## src/rtl/conv_job_sched.sv

```systemverilog
// conv_job_sched: job queue and launch sequencer in front of the 3x3 binary convolution engine.
// Ports:
//   clk, reset_b (async, active-high)
//   job_valid/job_ready, job_in_base/job_out_base/job_wbase, job_tag : host descriptor push
//   flush                                        : drop all queued, not-yet-launched jobs
//   eng_run, eng_busy, eng_in_base/eng_out_base/eng_wbase : engine sequencing
//   done_pulse, done_tag, jobs_done              : completion reporting
//   q_level                                      : queued entries, excluding the active job
//   err_timeout                                  : sticky watchdog error
// Optional feature: define CONV_SCHED_WDOG_EN to enable the WAIT/RUN watchdog.
module conv_job_sched #(
  parameter int DEPTH       = 4,
  parameter int AW          = 12,
  parameter int WDOG_CYCLES = 4096
) (
  input  logic                     clk,
  input  logic                     reset_b,
  input  logic                     job_valid,
  output logic                     job_ready,
  input  logic [AW-1:0]            job_in_base,
  input  logic [AW-1:0]            job_out_base,
  input  logic [AW-1:0]            job_wbase,
  input  logic [3:0]               job_tag,
  input  logic                     flush,
  output logic                     eng_run,
  input  logic                     eng_busy,
  output logic [AW-1:0]            eng_in_base,
  output logic [AW-1:0]            eng_out_base,
  output logic [AW-1:0]            eng_wbase,
  output logic                     done_pulse,
  output logic [3:0]               done_tag,
  output logic [7:0]               jobs_done,
  output logic [$clog2(DEPTH):0]   q_level,
  output logic                     err_timeout
);
  localparam int PW = $clog2(DEPTH);
  localparam int JW = 3*AW + 4;

  if (DEPTH < 2 || (DEPTH & (DEPTH - 1)) != 0 || WDOG_CYCLES < 2 || WDOG_CYCLES > 65536) begin : g_bad_param
    $error("conv_job_sched: illegal parameter value");
  end

  typedef enum logic [2:0] {IDLE, LAUNCH, WAIT_BUSY, RUN, DONE} state_t;

  state_t        state, state_nx;
  logic [JW-1:0] mem [DEPTH];
  logic [JW-1:0] act;
  logic [PW-1:0] wr_ptr, rd_ptr;
  logic          push, pop, timeout;

  // Descriptor layout: {in_base, out_base, wbase, tag}
  assign eng_in_base  = act[JW-1 -: AW];
  assign eng_out_base = act[2*AW+3 -: AW];
  assign eng_wbase    = act[AW+3 -: AW];
  assign eng_run      = state == LAUNCH;
  assign done_pulse   = state == DONE;
  // Gated by reset so every output reads 0 while reset is held.
  assign job_ready    = q_level != (PW+1)'(DEPTH) && !flush && !reset_b;
  assign push         = job_valid && job_ready;
  assign pop          = state == IDLE && q_level != '0;

  always_comb begin
    state_nx = state;
    unique case (state)
      IDLE:      state_nx = pop ? LAUNCH : IDLE;
      LAUNCH:    state_nx = WAIT_BUSY;
      WAIT_BUSY: state_nx = timeout ? DONE : eng_busy ? RUN : WAIT_BUSY;
      RUN:       state_nx = (timeout || !eng_busy) ? DONE : RUN;
      DONE:      state_nx = IDLE;
      default:   state_nx = IDLE;
    endcase
  end

  always_ff @(posedge clk) begin
    if (push) mem[wr_ptr] <= {job_in_base, job_out_base, job_wbase, job_tag};
  end

  always_ff @(posedge clk or posedge reset_b) begin
    if (reset_b) begin
      state     <= IDLE;
      wr_ptr    <= '0;
      rd_ptr    <= '0;
      q_level   <= '0;
      act       <= '0;
      done_tag  <= '0;
      jobs_done <= '0;
    end else begin
      state <= state_nx;
      if (flush) begin
        wr_ptr  <= '0;
        rd_ptr  <= '0;
        q_level <= '0;
      end else begin
        wr_ptr  <= wr_ptr + PW'(push);
        rd_ptr  <= rd_ptr + PW'(pop);
        q_level <= q_level + (PW+1)'(push) - (PW+1)'(pop);
      end
      if (pop) act <= mem[rd_ptr];
      // Completion data is captured on entry to DONE so it is valid with done_pulse.
      if (state_nx == DONE && state != DONE) begin
        done_tag  <= act[3:0];
        jobs_done <= jobs_done + 8'd1;
      end
    end
  end

`ifdef CONV_SCHED_WDOG_EN
  logic [15:0] wdog;
  assign timeout = (state == WAIT_BUSY || state == RUN) && wdog == 16'(WDOG_CYCLES - 1);
  always_ff @(posedge clk or posedge reset_b) begin
    if (reset_b) begin
      wdog        <= '0;
      err_timeout <= 1'b0;
    end else begin
      wdog        <= state == LAUNCH ? '0 : (state == WAIT_BUSY || state == RUN) ? wdog + 16'd1 : wdog;
      err_timeout <= flush ? 1'b0 : timeout ? 1'b1 : err_timeout;
    end
  end
`else
  assign timeout     = 1'b0;
  assign err_timeout = 1'b0;
`endif
endmodule
```

## config.mk

```make
export PLATFORM = asap7
export DESIGN_NAME = conv_job_sched
export DESIGN_NICKNAME = d
export VERILOG_FILES = /design/src/rtl/conv_job_sched.sv
export SDC_FILE = /design/constraint.sdc
export NUM_CORES = 1
export LEC_CHECK = 0
export BUFFER_PORTS_ARGS = -buffer_cell BUFx3_ASAP7_75t_R
export CAP_MARGIN = 15
export CORE_UTILIZATION = 60
export CORNER = TC
export DETAILED_ROUTE_END_ITERATION = 6
export PLACE_DENSITY = 0.9
export RECOVER_POWER = 100
export SYNTH_ARGS = -nofsm -noshare
export SYNTH_HDL_FRONTEND = slang
export SYNTH_SLANG_ARGS = --single-unit
```

## constraint.sdc

```tcl
# times in ps, capacitances in fF
create_clock -name clk -period 424 [get_ports clk]
set_clock_uncertainty 15 [all_clocks]
set_input_delay 42.4 -clock clk [delete_from_list [all_inputs] [get_ports clk]]
set_output_delay 42.4 -clock clk [all_outputs]
set_load 1 [all_outputs]
```

After elaboration in Yosys (flattened, before gate mapping)
Memories as Yosys holds them, arrays and structs flattened. A register that Yosys moved wholly into a read port is not among the register bits.
Cells that the tools add are included.
{"block": "classes", "add_sub_neg": 5, "n_eq_ne": 7, "mux": 9, "n_reduce_logical": 9}
{"op": "3-bit case mux with 4 select lines", "count": 1}
{"op": "8-bit by 1-bit adder with 8-bit output (second input constant)", "count": 1}
{"op": "3-bit by 2-bit == test with 1-bit output (second input constant)", "count": 2}
{"op": "3-bit == test (second input constant)", "count": 2}
{"op": "3-bit 2-to-1 mux", "count": 2}
{"op": "3-bit != test (second input constant)", "count": 2}
{"op": "1-bit logical AND", "count": 5}
{"op": "2-bit by 1-bit adder with 2-bit output", "count": 2}
{"op": "1-bit 2-to-1 mux", "count": 4}
{"op": "2-bit 2-to-1 mux", "count": 2}
{"op": "3-bit by 1-bit adder with 3-bit output", "count": 1}
{"op": "3-bit by 1-bit == test with 1-bit output (second input constant)", "count": 1}
{"op": "3-bit logical NOT", "count": 1}
{"op": "3-bit nonzero test", "count": 1}
{"op": "3-bit by 1-bit subtractor with 3-bit output", "count": 1}
{"op": "1-bit logical NOT", "count": 2}
{"block": "totals", "reg_bits": 22, "ramBits": 160, "in_bits": 45, "output_inout_bits": 55, "elab_cells": 37, "mem_count": 1}
{"memory": "mem", "words": 4, "width": 40, "rd": 1, "rd_ports_with_merged_regs": 1, "wr": 1, "line_no": "46", "source": "logic [JW-1:0] mem [DEPTH];"}

Longest topological paths before layout
{"block": "depth", "depth_word": 7, "mapped_depth": 9, "mapped_depth_nobuf": 8}

Least setup slack after synthesis
OpenSTA, ideal clock, no wires.
{"block": "synth_timing", "kind": "register to register", "start": "register q_level[1]", "end": "register q_level[2]", "setup_ps": 19.5, "arrival_time_ps": 317.9, "t_required_ps": 389.5, "path_slack_ps": 71.5, "stages_incl_launch_ff": 10, "path_buffers": 2, "period_less_slack_ps": 352.5, "path_cell_list": "DFFASRHQNx1 NAND2x1 OA211x2 BUFx3 BUFx2 OR2x2 FAx1 XNOR2x2 XNOR2x2 NOR2x1"}
{"block": "synth_between", "elab_chain_len": 7, "word_cells_on_any_way": 9, "classes_between": "add/sub (2); eq/ne (1); mux (1); reduce/logical (5)"}
{"item": "start, declared", "line_no": "33", "source": "output logic [$clog2(DEPTH):0] q_level,"}
{"item": "start signal, assigned", "line_no": "96", "source": "q_level <= q_level + (PW+1)'(push) - (PW+1)'(pop);"}
{"item": "3-bit != test", "line_no": "58", "source": "assign job_ready = q_level != (PW+1)'(DEPTH) && !flush && !reset_b;"}
{"item": "1-bit logical AND (2 in series)", "line_no": "58"}
{"item": "1-bit logical AND", "line_no": "59", "source": "assign push = job_valid && job_ready;"}
{"item": "3-bit by 1-bit adder with 3-bit output", "line_no": "96"}
{"item": "3-bit by 1-bit subtractor with 3-bit output *", "line_no": "96"}
{"item": "3-bit 2-to-1 mux *", "line_no": "89", "source": "if (flush) begin"}
Every way passes the cells marked *; elsewhere a longest branch is shown, timed or not.
A chain may end at the register's enable or synchronous reset.

Worst setup path in the final report
{"block": "layout_timing", "start": "register q_level[1]", "end": "memory mem[2][27] in the netlist's numbering"}
{"block": "layout_between", "elab_chain_len": 6}
{"item": "3-bit != test", "line_no": "58"}
{"item": "1-bit logical AND (2 in series)", "line_no": "58"}
{"item": "1-bit logical AND", "line_no": "59"}
{"item": "1-bit 2-to-1 mux", "line_no": "75", "source": "if (push) mem[wr_ptr] <= {job_in_base, job_out_base, job_wbase, job_tag};"}
{"item": "1-bit 2-to-1 mux (not written as such)", "line_no": "75"}
{"item": "end, declared", "line_no": "46"}
No other way between the ends.

==> summary.txt <==
Clocking
  – Postcts setup bufs: 0
  – CTS max path bufs: 3
  – H-tree levels: 1
  – Clk slew on worst S/H paths: 17 ps
  – Skew-Pair Late Insertion Delay: 99 ps
  – CTS resizes: 0
  – Cts bufs inserted: 26
  – Clock sinks: 222
  – CTS tree: built
  – CTS Root Cell: BUFx4

Routing
  – Wire per inst: 1.906 um
  – Via/cell ratio: 6.913
  – Via Count: 10340
  – Detail Route Antenna Nets: 0
  – Post-route DRC violation count: 0
  – WL M3: 1.397 mm
  – M2 Routed Length: 951 um
  – Final WL: 2.852 mm
  – Starting DRT DRC Count: 192
  – Pre-antenna DRT Iters: 4
  – M4 WL: 417 um

Layout
  – Most frequent cells in the layout: BUFx2, AO21x1, DFFHQNx1
  – Area Growth Syn to Fin: 17.70%
  – Final Cell Area: 171.4 um^2
  – # diodes: 0
  – Commonest non-fill, non-tap cell in the layout: BUFx2
  – Total Nets Final: 1408
  – Final Util: 71.61%
  – Fraction of layout cells with a size suffix above 1: 37.84%

Floorplan
  – Initial core utilization: 60.84%
  – Io pins: 100
  – Die area: 309.0 um^2
  – Area of the core: 239.3 um^2
  – Die width: 17.58 um
  – DIE HEIGHT: 17.58 um
  – Site Rows: 57

Critical path
  – Nature of the critical path startpoint: register
  – Buf/Inv on CP: 2
  – CP max stage delay: 83 ps
  – Critical path cell sequence: NAND2x1, OA211x2, AND3x1, BUFx3, NOR2x1, AO21x1, BUFx2
  – CP max-delay cell: DFFASRHQNx1
  – CP endpoint kind: register
  – Reg2reg setup slack: 26 ps
  – Worst EP required: 500 ps
  – Worst Path Arrival: 474 ps
  – Family with the most delay on the worst path: buffers and inverters
  – Critical path type: reg2reg
  – Crit Path Max Fanout: 50

STA
  – Post-Route Setup TNS: 0 ps
  – Minimum clock period: 398.2 ps
  – Fin. Hold Viols: 0
  – Post-route setup slack: 25.76 ps
  – Tightest Pin Transition: 265.0 ps
  – Slew HR: 17.18%
  – Fin. max-slew vios: 0
  – Unrepaired setup endpoints after global routing: no
  – Max frequency: 2.511 GHz
  – Final setup viols: 0
  – Fin crit share: 93.92%

Synthesis
  – Mapped Area: 145.6 um^2
  – Synth Area per Inst: 0.1323 um^2
  – Seq/Total Area, Yosys: 48.18%
  – Syn. warnings: 1
  – Synth Instances: 1101
  – Synth Flop Type: DFFHQNx1
  – Cell variety after synth: 27
  – Ys async rst share: 27.93%
  – #FFs+latches synth: 222

Power
  – Final Total Pwr: 2.440 mW
  – Max VDD drop: 7.272 mV
  – Power Density: 14240 nW/um^2
  – Leakage power: 143.1 nW

Global route
  – Total congestion overflow: 0
  – Vias in the first global route: 9843
  – Pin count of the biggest net entering global routing: 85
  – All-layer global routing usage: 11.29%
  – First-pass GRT wire length: 4.624 mm

Placement
  – GP Congestion: 0.5345
  – PortBufs: 98
  – Hpwl dp: 1.610 mm
  – Setup WS pre-CTS: 64.29 ps
  – Placed Area: 153.2 um^2

Worst hold path
  – Worst Hold Class: in2reg

Flow run
  – Maximum Capacitance Violations: 0

Outcome
  – Status: complete, no violations
## worst min-delay path, stage by stage
cell	delay, ps
BUFx2	15
BUFx2	17
BUFx3	16
BUFx2	20
AO21x1	21
## cell type report
type	count	area (um^2)
tie cells	63	2.756
clock buffers	47	6.313
clock inverters	1	0.3499
inverters	140	6.153
flip-flops and latches	222	70.16
fillers	1124	67.94
multi-input cells	621	60.43
repair buffers	288	21.91
well taps	114	3.324
## final timing paths
kind                                from  depth (start not counted)            to
min in group asynchronous        reset_b                          5  jobs_done[6]
max reg2reg                   q_level[1]                          7    mem[2][27]
min reg2reg                      act[15]                          1       act[15]
max                           q_level[1]                          7    mem[2][27]
max in group asynchronous        reset_b                          5       act[33]
min                        job_wbase[11]                          5    mem[2][15]
## cell families (layout without fill, tap and decap cells)
logic type / after synthesis / count (layout) / share of synthesized area, %
adders and majority gates: 1 / 1 / 0.1402
and+or+nand+nor: 276 / 276 / 17.16
other: 2 / 63 / 0.06007
AOI/OAI and AO/OA: 333 / 333 / 22.98
xor gates and xnor gates: 11 / 11 / 1.221
buffers and inverters: 256 / 476 / 10.26
DFF: 222 / 222 / 48.18
## per-layer routing
metal | track usage, % | vias up | part of all wire (%)
M7 | 0 | - | 0
M6 | 0 | 0 | 0
M4 | 2.579 | 108 | 15
M3 | 23.86 | 734 | 49
M1 | - | 4032 | -
M2 | 25.92 | 5468 | 33
M5 | 2.775 | 0 | 3.0
## metrics by stage
step,hold slack [ps],std cells
after floorplan,22.01,1162
after global placement,42.37,1276
after detailed placement,43.18,1276
after CTS,0.1179,1495
after global routing,0.7528,1496
final,5.217,1496
## cell usage after synthesis, drive strengths merged, types with 2 or more instances
cell,n,area [um^2]
OA211,82,9.564
DFFASRHQN,62,23.50
NAND3,2,0.3208
BUF,116,8.821
XNOR2,11,1.779
NOR2,85,7.436
OAI21,3,0.3499
INV,140,6.124
OA21,45,4.593
OR2,2,0.1750
AOI21,41,4.782
NAND2,87,7.611
AND3,5,0.4374
AND4,40,4.082
AND2,46,4.024
DFFHQN,160,46.66
OR3,6,0.5249
AO21,162,14.17
## registers in the layout (all words and copies together), names as in the netlist
name and flops:
jobs_done 8, q_level 3, act 40, rd_ptr 2
mem 160, wr_ptr 2, state 3, done_tag 4
## repair_timing
item | in CTS | in global routing
endpoints found under the setup margin | 0 | 0
hold buffers | 171 | 1
endpoints found under the hold margin | 198 | 1
## power by group
part / leakage, nW / internal [mW] / switching (mW)
registers: 46.6 / 0.928 / 0.135
logic: 88.3 / 0.488 / 0.405
clock network: 8.17 / 0.267 / 0.218
No activity file was read; power rests on OpenSTA's default activity.
